===== src/rtl/imem_loader.sv =====
// Streams a length-prefixed, XOR-checksummed byte image into instruction memory
// one 32-bit big-endian word at a time, holding the core in reset while it loads.
module imem_loader #(
  parameter int WORDS = 128,
  parameter int AW    = 7
) (
  input  logic          clk,
  input  logic          rst_n,
  input  logic          start,
  input  logic          byte_valid,
  input  logic [7:0]    byte_data,
  output logic          byte_ready,
  output logic          wr_en,
  output logic [AW-1:0] wr_addr,
  output logic [31:0]   wr_data,
  output logic          core_hold,
  output logic          busy,
  output logic          done,
  output logic          err
);

  typedef enum logic [2:0] {
    ST_IDLE,
    ST_LEN_HI,
    ST_LEN_LO,
    ST_DATA,
    ST_CSUM,
    ST_DONE,
    ST_ERR
  } state_t;

  localparam logic [16:0] MAX_LEN = 17'(WORDS);

  state_t        state;
  state_t        state_nxt;
  logic [7:0]    len_hi;
  logic [15:0]   len_in;
  logic [AW-1:0] last_idx;
  logic [AW-1:0] word_idx;
  logic [1:0]    byte_idx;
  logic [23:0]   partial;
  logic [7:0]    csum;
  logic          accept;
  logic          busy_nxt;

  assign accept = byte_ready && byte_valid;
  assign len_in = {len_hi, byte_data};

  always_comb begin
    state_nxt = state;
    case (state)
      ST_IDLE, ST_DONE, ST_ERR:
        if (start) state_nxt = ST_LEN_HI;
      ST_LEN_HI:
        if (accept) state_nxt = ST_LEN_LO;
      ST_LEN_LO:
        if (accept) begin
          if ((len_in != 16'd0) && ({1'b0, len_in} <= MAX_LEN)) state_nxt = ST_DATA;
          else state_nxt = ST_ERR;
        end
      ST_DATA:
        if (accept && (byte_idx == 2'd3) && (word_idx == last_idx)) state_nxt = ST_CSUM;
      ST_CSUM:
        if (accept) state_nxt = (byte_data == csum) ? ST_DONE : ST_ERR;
      default:
        state_nxt = ST_IDLE;
    endcase
    busy_nxt = (state_nxt == ST_LEN_HI) || (state_nxt == ST_LEN_LO) ||
               (state_nxt == ST_DATA)   || (state_nxt == ST_CSUM);
  end

  // Status outputs are registered from the next state so they always match the state register.
  always_ff @(posedge clk or negedge rst_n) begin
    if (!rst_n) begin
      state      <= ST_IDLE;
      byte_ready <= 1'b0;
      busy       <= 1'b0;
      core_hold  <= 1'b0;
      done       <= 1'b0;
      err        <= 1'b0;
      wr_en      <= 1'b0;
      wr_addr    <= '0;
      wr_data    <= '0;
      len_hi     <= '0;
      last_idx   <= '0;
      word_idx   <= '0;
      byte_idx   <= '0;
      partial    <= '0;
      csum       <= '0;
    end else begin
      state      <= state_nxt;
      byte_ready <= busy_nxt;
      busy       <= busy_nxt;
      core_hold  <= busy_nxt || (state_nxt == ST_ERR);
      done       <= (state_nxt == ST_DONE);
      err        <= (state_nxt == ST_ERR);
      wr_en      <= 1'b0;
      case (state)
        ST_IDLE, ST_DONE, ST_ERR:
          if (start) begin
            word_idx <= '0;
            byte_idx <= '0;
            partial  <= '0;
            csum     <= '0;
          end
        ST_LEN_HI:
          if (accept) begin
            len_hi <= byte_data;
            csum   <= csum ^ byte_data;
          end
        ST_LEN_LO:
          if (accept) begin
            last_idx <= AW'(len_in - 16'd1);
            csum     <= csum ^ byte_data;
          end
        ST_DATA:
          if (accept) begin
            csum     <= csum ^ byte_data;
            partial  <= {partial[15:0], byte_data};
            byte_idx <= byte_idx + 2'd1;
            // Fourth byte completes the word: write it straight from the shift register.
            if (byte_idx == 2'd3) begin
              wr_en    <= 1'b1;
              wr_addr  <= word_idx;
              wr_data  <= {partial, byte_data};
              word_idx <= word_idx + AW'(1);
            end
          end
        default: ;
      endcase
    end
  end

endmodule


===== config.mk =====
export PLATFORM = asap7
export DESIGN_NAME = imem_loader
export DESIGN_NICKNAME = d
export VERILOG_FILES = /design/src/rtl/imem_loader.sv
export SDC_FILE = /design/constraint.sdc
export NUM_CORES = 1
export LEC_CHECK = 0
export BUFFER_PORTS_ARGS = -buffer_cell BUFx2_ASAP7_75t_R
export CELL_PAD_IN_SITES_DETAIL_PLACEMENT = 1
export CELL_PAD_IN_SITES_GLOBAL_PLACEMENT = 2
export CORE_AREA = 1.5 1.5 14.5 14.7
export CORNER = TC
export DETAILED_ROUTE_END_ITERATION = 10
export DIE_AREA = 0 0 16 16.2
export PLACE_DENSITY_LB_ADDON = 0.25
export SLEW_MARGIN = 20
export SYNTH_ARGS = -nofsm -noshare
export SYNTH_HDL_FRONTEND = slang
export SYNTH_SLANG_ARGS = --single-unit
export TNS_END_PERCENT = 100

===== constraint.sdc =====
# times in ps, capacitances in fF
create_clock -name clk -period 479 [get_ports clk]
set_input_delay 47.9 -clock clk [delete_from_list [all_inputs] [get_ports clk]]
set_output_delay 47.9 -clock clk [all_outputs]
set_load 2 [all_outputs]

## Word level (Yosys, flattened, before mapping)

Cells that the tools add are included.

- Flip-flop bits (word level): 103
- Bits of input ports: 12
- Logic and storage cells: 82
- Output and inout bits: 45

- Equality and inequality tests: 19
- Reduce and logical (&&, ||, !) cells: 20
- Order comparisons: 1
- Muxes and demuxes: 24
- Bitwise gates (word level): 1
- $add $sub $neg: 3

Operators with widths:

| cell | number |
|---|---|
| two-way mux 24 bit | 2 |
| one-hot mux 24 bit (2 select lines) | 1 |
| two-way mux 7 bit | 3 |
| equality test 3 bit (second input constant) | 6 |
| two-way mux 3 bit | 6 |
| less-or-equal comparator 16 x 8 -> 1 bit (second input constant) | 1 |
| two-way mux 8 bit | 2 |
| one-hot mux 8 bit (2 select lines) | 1 |
| nonzero test 16 bit | 1 |
| one-hot mux 3 bit (5 select lines) | 1 |
| one-hot mux 7 bit (2 select lines) | 1 |
| equality test 3 x 2 -> 1 bit (second input constant) | 4 |
| AND reduction 3 bit | 3 |
| equality test 8 bit | 1 |
| XOR 8 bit | 1 |
| adder 7 x 1 -> 7 bit (second input constant) | 1 |
| equality test 7 bit | 1 |
| subtractor 7 x 1 -> 7 bit (second input constant) | 1 |
| equality test 3 x 1 -> 1 bit (second input constant) | 2 |
| two-way mux 2 bit | 3 |
| inequality test 2 bit (second input constant) | 3 |
| OR reduction 3 bit | 2 |
| logical AND 1 bit | 4 |
| logical OR 1 bit | 4 |
| other kinds (9) | 13 |

## Logic depth before layout (Yosys ltp)

Gate-level depths: netlist of the first run.

- Depth in word-level cells: 10
- Mapped depth: 10
- Gate-level depth less buffers: 7

## Least setup slack after synthesis of the first run

OpenSTA, ideal clock, no wires.

- Path kind: reg-to-reg
- Start point: reg state[0]
- End point: reg wr_data[4]
- Required time: 459.5 ps
- Arrival time: 275.4 ps
- Cell stages (with the launch flop): 11
- Period minus slack after synthesis: 294.9 ps
- Setup slack: 184.1 ps
- Path buffers: 3
- Cell sequence: DFFASRHQNx1 -> BUFx4f -> INVx2 -> AND3x1 -> BUFx3 -> AND2x2 -> NAND2x2 -> INVx3 -> BUFx3 -> AND2x2 -> AO21x1

- Cells in the longest elaborated chain, start to end: 2

Ends and longest elaborated chain:

| item | line | RTL |
|---|---|---|
| from (decl) | 34 | `state_t state;` |
| from (signal assigned) | 91 | `state <= state_nxt;` |
| equality test 3 x 2 -> 1 bit | 98 | `case (state)` |
| AND reduction 3 bit (no line) | n/a |  |
| to (signal assigned) | 125 | `wr_data <= {partial, byte_data};` |
| to (decl) | 15 | `output logic [31:0] wr_data,` |

Every way passes these cells.
A chain may end at the register's enable or synchronous reset.

==> flow_metrics.tcl, run 1 <==
set metrics [dict create \
    maxCapViolCount 0 \
    firstDrtPassIters 4 \
    vias_per_cell 6.552 \
    timing_max_transition_violations_final 0 \
    hold_buffers 0 \
    overflow 0 \
    total_via_count_after_detailed_routing 4698 \
    finalWorstPathRequiredPeriod_ps 377.1 \
    power_leakage_nw 53.22 \
    worst_slew_pin_tran_ps 237.9 \
    syn_area_per_cell_um2 0.1559 \
    worst-endpoint-arrival_ps 429 \
    timing.critical_path.cells "INVx2 > AND2x2 > AND2x2 > NAND2x2 > INVx3 > BUFx6f > NAND2x1 > OA21x2" \
    grt_start_max_net_pins 74 \
    finish.net_count 628 \
    synthFlopType "DFFASRHQNx1" \
    total_power_divided_by_cell_area_nw_per_um2 12340 \
    clk_root_buffer_cell "BUFx4" \
    post-synth-top-area-cell "DFFASRHQNx1" \
    netlist_instances 478 \
    layout.cells.non_filler 717 \
    ys_seq_elements 103 \
    clock-skew-final_ps 4.982 \
    yosysMostFrequentCell "DFFASRHQNx1" \
    power.total_mw 1.050 \
    wl_per_cell_um 2.033 \
    antennaDiodeCount 0 \
    die_area_um2 259.2 \
    worstHoldPathType "input port to asynchronous set/reset pin" \
    first_pass_grt_wire_length_um 2333 \
    cp-end-kind "flop" \
    top_post_synthesis_cells_by_area "DFFASRHQNx1 (52%), OA21x2 (6.4%), NAND2x1 (5.6%)" \
    port_buffers 56 \
    placementRows 48 \
    maxSlewHeadroom_pct 25.65 \
    cts-root-to-sink-buffers 2 \
    synthesis.yosys.warnings 1 \
    synthArstFlopShare_pct 100.0 \
    cp_data_required_time_ps 531 \
    area_growth_from_synthesis_to_layout_pct 14.21 \
    drt-total-wl_um 1458 \
    chipHeight_um 16.20 \
    proportion_of_layout_cells_with_a_drive_suffix_above_1_pct 28.82 \
    criticalPathCategory "flop to flop" \
    synth_largest_type_area_fraction_pct 52.40 \
    detail_route.drc_violations 0 \
    cts-buffers-inserted 9 \
    final_antenna_net_count 0 \
    ir_drop_mv 2.712 \
    finalHoldViolCount 0 \
    post_cts_resized 0 \
    setup-tns-final_ps 0 \
    boundaryPins 57 \
    grt_use_total_pct 6.970 \
    setup.worst_path.start_class "flop" \
    worst_skew_pair.late_latency_ps 69 \
    cts_htree_levels 3 \
    max_stage_delay_ps 75 \
    critical_path.max_fanout 41 \
    fillerInstances 1106 \
    yosys-top-cells-count "DFFASRHQNx1 (103), INVx1 (63), NAND2x1 (48)" \
    drt-initial-drc-count 137 \
    dp.final_hpwl_um 1041 \
    number_of_setup_violations_in_the_final_report 0 \
    cts_tree "done" \
    timing.final.crit_share_pct 78.73 \
    synth-seq-area-share_pct 52.40 \
    die_width_um 16 \
    crit_top_cell "AND2x2" \
    core_area_um2 168.0 \
    grt_setup_unrepaired "no" \
    synth.cell_area_um2 74.52 \
    synthDistinctLibCells 38 \
    place_inst 701 \
    initial_core_util_pct 44.37 \
    tritoncts_num_sinks 103 \
    gpl.final_weighted_congestion 0.5241 \
    fmax_mhz 2652 \
    path_clk_slew_ps 32 \
    cts_setup_buffers 0 \
    run_status "completed" \
    grt_pass1_vias 4433 \
    critPathSlowestCell "DFFASRHQNx1" \
]
layout make-up:
| cell class | instances | area, um^2 | share of cell area [%] |
|---|---|---|---|
| Tie cell | 103 | 4.505 | 5.294 |
| Inverter | 67 | 3.003 | 3.529 |
| Multi-Input combinational cell | 272 | 29.34 | 34.47 |
| Tap cell | 96 | 2.799 | 3.289 |
| Timing Repair Buffer | 60 | 4.622 | 5.431 |
| Clock inverter | 7 | 0.8748 | 1.028 |
| Sequential cell | 103 | 39.05 | 45.88 |
| Clock buffer | 9 | 0.9185 | 1.079 |
layer usage:
metal	wire length (um)	share of wire [%]	global-route usage (%)
M2	599	41	16.11
M3	730	50	13.99
M4	80	5.5	1.577
M5	48	3.3	2.338
M6	0	0	0
M7	0	0	0
sequential cells by signal (all words and copies together), names as in the netlist:
name       flops
wr_data       32
partial       24
csum           8
len_hi         8
last_idx       7
word_idx       7
wr_addr        7
state          3
byte_idx       2
busy           1
core_hold      1
done           1
err            1
wr_en          1
placed cells by master, fill, tap and decap left out, types with 8 or more instances in the layout:
| cell type | count |
|---|---|
| AOI21x1 | 8 |
| OAI22x1 | 25 |
| NAND2x1 | 48 |
| DFFASRHQNx1 | 103 |
| AO32x1 | 9 |
| TIEHIx1 | 103 |
| OA21x2 | 47 |
| NOR2x1 | 17 |
| AND3x1 | 10 |
| XNOR2x2 | 11 |
| INVx1 | 63 |
| AND2x2 | 17 |
| BUFx2 | 55 |
| BUFx4 | 9 |
| AO21x1 | 25 |
per-stage QoR:
step | worst slack [ps] | utilization [%] | hold WS (ps) | area (um^2)
final | 101.9 | 50.67 | 8.950 | 85.10
after global routing | 91.95 | 50.67 | 7.354 | 85.10
after CTS | 109.0 | 50.67 | 10.34 | 85.10
after detailed placement | 116.2 | 49.60 | 60.05 | 83.31
after global placement | 126.8 | 49.60 | 59.68 | 83.31
after floorplan | 184.1 | - | 26.74 | 78.98
critical path, delay by kind of cell, from the launching register on:
| family | cells | cell delay (ps) |
|---|---|---|
| simple gates | 4 | 120 |
| buf+inv | 3 | 120 |
| flops | 1 | 75 |
| compound gates | 1 | 25 |
where the power goes:
| group | leakage, nW | switching, mW | total, mW | internal [mW] |
|---|---|---|---|---|
| combinational | 34.3 | 0.242 | 0.473 | 0.232 |
| clock | 1.88 | 0.0930 | 0.135 | 0.0425 |
| sequential | 17.1 | 0.0738 | 0.441 | 0.367 |
| total | 53.2 | 0.409 | 1.05 | 0.642 |
path summary, 6_finish.rpt:
kind	cells past startpoint	slack (ps)	endpoint	start
min in group clk	2	13	len_hi[6]$_DFFE_PN0P_	byte_data[6]
worst min-delay path	1	9	wr_data[28]$_DFFE_PN0P_	rst_n
worst min register to register	1	58	last_idx[2]$_DFFE_PN0P_	last_idx[2]$_DFFE_PN0P_
worst max register to register	8	102	wr_addr[2]$_DFFE_PN0P_	busy$_DFF_PN0_
max in group asynchronous	2	352	partial[9]$_DFFE_PN0P_	rst_n
worst max-delay path	8	102	wr_addr[2]$_DFFE_PN0P_	busy$_DFF_PN0_
kinds of logic (layout without fill, tap and decap cells):
| group | Yosys count | after routing | share of synthesized area [%] |
|---|---|---|---|
| other | 1 | 103 | 0.05870 |
| DFF | 103 | 103 | 52.40 |
| adders and majority gates | 1 | 1 | 0.1761 |
| xor gates and xnor gates | 17 | 17 | 3.659 |
| buffers and inverters | 102 | 143 | 8.178 |
| and+or+nand+nor | 125 | 125 | 15.75 |
| AOI/OAI and AO/OA | 129 | 129 | 19.78 |
Power figures use the tool's default switching activity.
==> run 2: changes to the inputs <==
--- a/config.mk
+++ b/config.mk
@@ -8,10 +8,10 @@
 export BUFFER_PORTS_ARGS = -buffer_cell BUFx2_ASAP7_75t_R
 export CELL_PAD_IN_SITES_DETAIL_PLACEMENT = 1
 export CELL_PAD_IN_SITES_GLOBAL_PLACEMENT = 2
-export CORE_AREA = 1.5 1.5 14.5 14.7
+export CORE_AREA = 1.5 1.5 15.8 16
 export CORNER = TC
 export DETAILED_ROUTE_END_ITERATION = 10
-export DIE_AREA = 0 0 16 16.2
+export DIE_AREA = 0 0 17.3 17.5
 export PLACE_DENSITY_LB_ADDON = 0.25
 export SLEW_MARGIN = 20
 export SYNTH_ARGS = -nofsm -noshare
==> constraint.sdc (replaced) <==
# times in ps, capacitances in fF
create_clock -name clk -period 323 [get_ports clk]
set_input_delay 32.3 -clock clk [delete_from_list [all_inputs] [get_ports clk]]
set_output_delay 32.3 -clock clk [all_outputs]
set_load 2 [all_outputs]
==> flow_metrics.tcl, run 2 (synthesized netlist as in run 1, its figures left out) <==
set metrics [dict create \
    run_status "finished with violations" \
    violated_checks "hold timing" \
    final_antenna_net_count 0 \
    largest_register_ffs 32 \
    placementRows 53 \
    switching_share_pct 38.21 \
    number_of_setup_violations_in_the_final_report 0 \
    tritoncts_num_sinks 103 \
    worst_slew_pin_tran_ps 179.6 \
    port_buffers 56 \
    dp.final_hpwl_um 1092 \
    setup.worst_path.start_class "flop" \
    die_area_um2 302.8 \
    wl_per_cell_um 1.989 \
    antennaDiodeCount 0 \
    cts_htree_levels 3 \
    overflow 0 \
    place_inst 731 \
    path_clk_slew_ps 33 \
    seqPwrFrac_pct 39.9 \
    critical_path.max_fanout 23 \
    grt_start_max_net_pins 84 \
    power_leakage_nw 57.66 \
    cts_tree "done" \
    cts-buffers-inserted 9 \
    criticalPathCategory "flop to flop" \
    fmax_mhz 3275 \
    firstDrtPassIters 3 \
    crit-reg2reg-capture "wr_addr[2]$_DFFE_PN0P_" \
    worst-endpoint-arrival_ps 357 \
    initial_core_util_pct 36.53 \
    worstHoldPathType "input port to asynchronous set/reset pin" \
    boundaryPins 57 \
    total_power_divided_by_cell_area_nw_per_um2 18250 \
    detailed_place.area_um2 85.47 \
    cts_setup_buffers 0 \
    post_cts_resized 0 \
    power.net_switching_uw 613.8 \
    fillerInstances 1263 \
    ir_drop_mv 3.667 \
    core_area_um2 204.0 \
    combinational_power_share_pct 46.8 \
    p_clk_share_pct 13.4 \
    drt-total-wl_um 1504 \
    vias_per_cell 6.417 \
    hold_buffers 8 \
    largest_registers "wr_data: 32 flops, partial: 24 flops" \
    fin_worst_hold_slack_ps -3.488 \
    maxCapViolCount 0 \
    setup-tns-final_ps 0 \
    final_core_utilization_pct 43.15 \
    cts-root-to-sink-buffers 2 \
    cell_internal_pwr_uw 992.4 \
    clk_root_buffer_cell "BUFx4" \
    clock-skew-final_ps 6.219 \
    detail_route.drc_violations 0 \
    timing.reg2reg.worst_path_depth 8 \
    die_width_um 17.30 \
    gpl.final_weighted_congestion 0.5211 \
    total_via_count_after_detailed_routing 4851 \
    grt_use_total_pct 6.164 \
    setup.reg_to_reg.worst_slack_ps 18 \
    final_cell_mix "DFFASRHQNx1 (103), TIEHIx1 (103), BUFx2 (64)" \
    grt_setup_unrepaired "no" \
    first_pass_grt_wire_length_um 2439 \
    worstReg2RegStart "busy$_DFF_PN0_" \
    cp-end-kind "flop" \
    drt-initial-drc-count 93 \
    registers.top_by_ff_count "wr_data" \
    finish.instance_area_um2 88.03 \
    layout.cells.non_filler 756 \
    chipHeight_um 17.50 \
    finish.net_count 657 \
    maxSlewHeadroom_pct 43.87 \
    timing.final.crit_share_pct 94.54 \
    proportion_of_layout_cells_with_a_drive_suffix_above_1_pct 32.00 \
    grt_pass1_vias 4545 \
    area_growth_from_synthesis_to_layout_pct 18.14 \
    timing_max_transition_violations_final 0 \
    finalHoldViolCount 2 \
    finalWorstPathRequiredPeriod_ps 305.4 \
    worst_skew_pair.late_latency_ps 69 \
    cp_data_required_time_ps 374 \
]
==> run 2: cell types whose count changed in the layout (fill, tap and decap cells not counted), sizes merged <==
cell / delta
BUF: +30
INV: -1
==> run 2: stage by stage <==
stage                     power, mW  setup slack (ps)  hold WS, ps
after detailed placement      1.410             26.83        39.49
after global placement        1.404             30.11        39.60
final                         1.606             17.64       -3.488
after global routing          1.676             9.678       0.9073
after CTS                     1.624             21.24       0.3396
after floorplan               1.235             28.13        11.14
==> run 2: power groups by stage <==
stage               registers [mW]  logic [mW]  clock network [mW]
finish                       0.641       0.751               0.215
global route                 0.650       0.796               0.230
CTS                          0.643       0.761               0.220
detailed placement           0.655       0.755                   0
global placement             0.652       0.752                   0
floorplan                    0.638       0.597                   0
==> run 2: worst max-delay path: stages, from the launching register on <==
cell and delay (ps):
DFFASRHQNx1 76, INVx2 21, AND2x2 26, AND2x2 27
NAND2x2 26, INVx3 27, BUFx6f 34, NAND2x1 17
OA21x2 23
==> run 2: how the worst max path moves through the flow <==
| stage | startpoint | to | slack (ps) | cells past startpoint |
|---|---|---|---|---|
| after detailed placement | byte_idx[0]$_DFFE_PN0P_ | busy$_DFF_PN0_ | 27 | 6 |
| after global placement | byte_idx[0]$_DFFE_PN0P_ | busy$_DFF_PN0_ | 30 | 6 |
| after CTS | busy$_DFF_PN0_ | wr_addr[6]$_DFFE_PN0P_ | 21 | 8 |
| after global routing | busy$_DFF_PN0_ | wr_addr[3]$_DFFE_PN0P_ | 10 | 8 |
| final | busy$_DFF_PN0_ | wr_addr[2]$_DFFE_PN0P_ | 18 | 8 |
| after floorplan | state[0]$_DFF_PN0_ | wr_data[4]$_DFFE_PN0P_ | 28 | 10 |
==> run 2: final cells by class <==
class | instances | area (um^2) | area share, %
inverters | 67 | 3.003 | 3.412
repair buffers | 89 | 7.144 | 8.115
well taps | 106 | 3.091 | 3.511
clock buffers | 10 | 1.123 | 1.275
clock inverters | 6 | 0.7873 | 0.8943
multi-input cells | 272 | 29.34 | 33.32
flip-flops and latches | 103 | 39.05 | 44.35
tie cells | 103 | 4.505 | 5.118
==> run 2: metal layers <==
layer	track usage, %	routed length [um]
M2	15.01	656
M3	11.98	733
M4	1.547	78
M5	1.607	36
M6	0	0
M7	0	0
==> run 3: changes to the inputs <==
==> constraint.sdc (replaced) <==
# times in ps, capacitances in fF
create_clock -name clk -period 264 [get_ports clk]
set_input_delay 26.4 -clock clk [delete_from_list [all_inputs] [get_ports clk]]
set_output_delay 26.4 -clock clk [all_outputs]
set_load 2 [all_outputs]
==> flow_metrics.tcl, run 3 (synthesized netlist as in run 1, its figures left out) <==
set metrics [dict create \
    run_status "finished with violations" \
    violated_checks "setup timing" \
    core_area_um2 204.0 \
    setup.reg_to_reg.worst_slack_ps -21 \
    drt-initial-drc-count 108 \
    grt_setup_unrepaired "yes" \
    number_of_setup_violations_in_the_final_report 61 \
    seqPwrFrac_pct 35.1 \
    p_clk_share_pct 11.8 \
    finalHoldViolCount 0 \
    min_delay_path_depth 3 \
    finalWorstPathRequiredPeriod_ps 284.9 \
    cts-buffers-inserted 9 \
    placementRows 53 \
    die_area_um2 302.8 \
    chipHeight_um 17.50 \
    cp-end-kind "flop" \
    final_antenna_net_count 0 \
    worst-endpoint-arrival_ps 336 \
    power.net_switching_uw 813.0 \
    first_pass_grt_wire_length_um 2549 \
    tritoncts_num_sinks 103 \
    total_power_divided_by_cell_area_nw_per_um2 22500 \
    antennaDiodeCount 0 \
    cell_internal_pwr_mw 1.375 \
    cp_data_required_time_ps 315 \
    grt_use_total_pct 6.564 \
    worstHoldPathType "input port to flop" \
    final_cell_mix "DFFASRHQNx1 (103), TIEHIx1 (103), BUFx3 (81)" \
    drt-total-wl_um 1620 \
    min-delay-start "byte_data[3]" \
    finish.net_count 728 \
    detail_route.drc_violations 0 \
    switching_share_pct 37.15 \
    initial_core_util_pct 36.53 \
    cts_htree_levels 3 \
    largest_registers "wr_data: 32 flops, partial: 24 flops" \
    place_inst 785 \
    port_buffers 56 \
    timing.reg2reg.worst_path_depth 7 \
    cts-root-to-sink-buffers 2 \
    gpl.final_weighted_congestion 0.5368 \
    overflow 0 \
    clk_root_buffer_cell "BUFx4" \
    criticalPathCategory "flop to flop" \
    largest_register_ffs 32 \
    worst_slack_ps -20.87 \
    area_growth_from_synthesis_to_layout_pct 30.50 \
    timing.final.crit_share_pct 107.9 \
    critical_path.max_fanout 2 \
    dp.final_hpwl_um 1204 \
    grt_start_max_net_pins 66 \
    maxSlewHeadroom_pct 57.84 \
    hold-path-endpoint "len_hi[3]$_DFFE_PN0P_" \
    clock-skew-final_ps 6.135 \
    registers.top_by_ff_count "wr_data" \
    fmax_mhz 3510 \
    layout.cells.non_filler 827 \
    ir_drop_mv 5.227 \
    die_width_um 17.30 \
    path_clk_slew_ps 33 \
    grt_pass1_vias 4922 \
    boundaryPins 57 \
    vias_per_cell 6.247 \
    crit-reg2reg-capture "busy$_DFF_PN0_" \
    total_via_count_after_detailed_routing 5166 \
    proportion_of_layout_cells_with_a_drive_suffix_above_1_pct 40.78 \
    firstDrtPassIters 4 \
    worst_skew_pair.late_latency_ps 69 \
    timing_max_transition_violations_final 0 \
    setup.worst_path.start_class "flop" \
    wl_per_cell_um 1.959 \
    maxCapViolCount 0 \
    setup-tns-final_ps -676.1 \
    power_leakage_nw 72.87 \
    combinational_power_share_pct 53.1 \
    worst_slew_pin_tran_ps 134.9 \
    worstReg2RegStart "csum[6]$_DFFE_PN0P_" \
    cts_tree "done" \
]
run 3: cell count changes in the layout (fill, tap and decap cells not counted), moves of 3 or more:
cell,change
AND5x1,-3
AND2x4,+8
INVx4,+4
NAND2x1,-3
BUFx3,+61
BUFx12f,+3
NAND2x2,+3
AND5x2,+3
BUFx6f,+7
AND2x2,-8
run 3: layout make-up:
type                       count  area (um^2)
sequential                   103        39.05
clock buffer                  10        1.094
fill                        1333        106.8
clock inverter                 6       0.9914
multi-input combinational    272        30.98
inverter                      67        3.076
timing repair buffer         160        14.46
tap                          106        3.091
tie                          103        4.505
run 3: power groups by stage:
stage | Sequential, mW | Combinational [mW] | Clock, mW
after global routing | 0.780 | 1.22 | 0.277
after floorplan | 0.781 | 0.764 | 0
after CTS | 0.770 | 1.13 | 0.263
final | 0.768 | 1.16 | 0.258
after global placement | 0.781 | 1.07 | 0
after detailed placement | 0.785 | 1.08 | 0
run 3: metal layers:
layer  up-vias  track usage [%]  wire length, um
M2        2987            14.93              662
M5           0            1.928               44
M6           0                0                0
M3         194            13.68              824
M7           -                0                0
M1        1945                -                -
M4          40            1.368               88
run 3: how the worst max path moves through the flow:
stage,startpoint,endpoint,slack (ps),cells after the start
CTS,csum[5]$_DFFE_PN0P_,busy$_DFF_PN0_,-17,7
finish,csum[6]$_DFFE_PN0P_,busy$_DFF_PN0_,-21,7
detailed placement,state[2]$_DFF_PN0_,csum[7]$_DFFE_PN0P_,-16,6
global placement,state[2]$_DFF_PN0_,csum[7]$_DFFE_PN0P_,-13,6
floorplan,state[1]$_DFF_PN0_,wr_data[4]$_DFFE_PN0P_,-15,10
global route,state[2]$_DFF_PN0_,wr_addr[1]$_DFFE_PN0P_,-25,8
run 3: worst max-delay path, cell delays in order (launching register included):
cell and delay (ps):
DFFASRHQNx1 70, XOR2x2 38, AND4x2 39, BUFx3 21, AO31x2 20, OA211x2 29, AND3x1 27, XNOR2x2 23
run 3: repair_timing:
item,4_1_cts,5_1_grt
gates cloned,0,2
pin swaps,11,21
hold endpoints to repair,98,1
setup endpoints to repair,57,85
setup buffers,10,9
hold buffers,6,1
resized for setup,13,19
run 3: per-stage QoR:
| stage | instance area [um^2] | setup slack [ps] | utilization [%] | hold slack [ps] | power, mW |
|---|---|---|---|---|---|
| after floorplan | 80.03 | -15.43 | - | 5.237 | 1.545 |
| after global placement | 91.11 | -13.38 | 44.66 | 25.35 | 1.846 |
| after detailed placement | 91.11 | -15.71 | 44.66 | 25.77 | 1.865 |
| after CTS | 95.32 | -16.52 | 46.73 | 0.6863 | 2.165 |
| after global routing | 97.25 | -25.49 | 47.67 | 0.5667 | 2.276 |
| final | 97.25 | -20.87 | 47.67 | 3.306 | 2.189 |
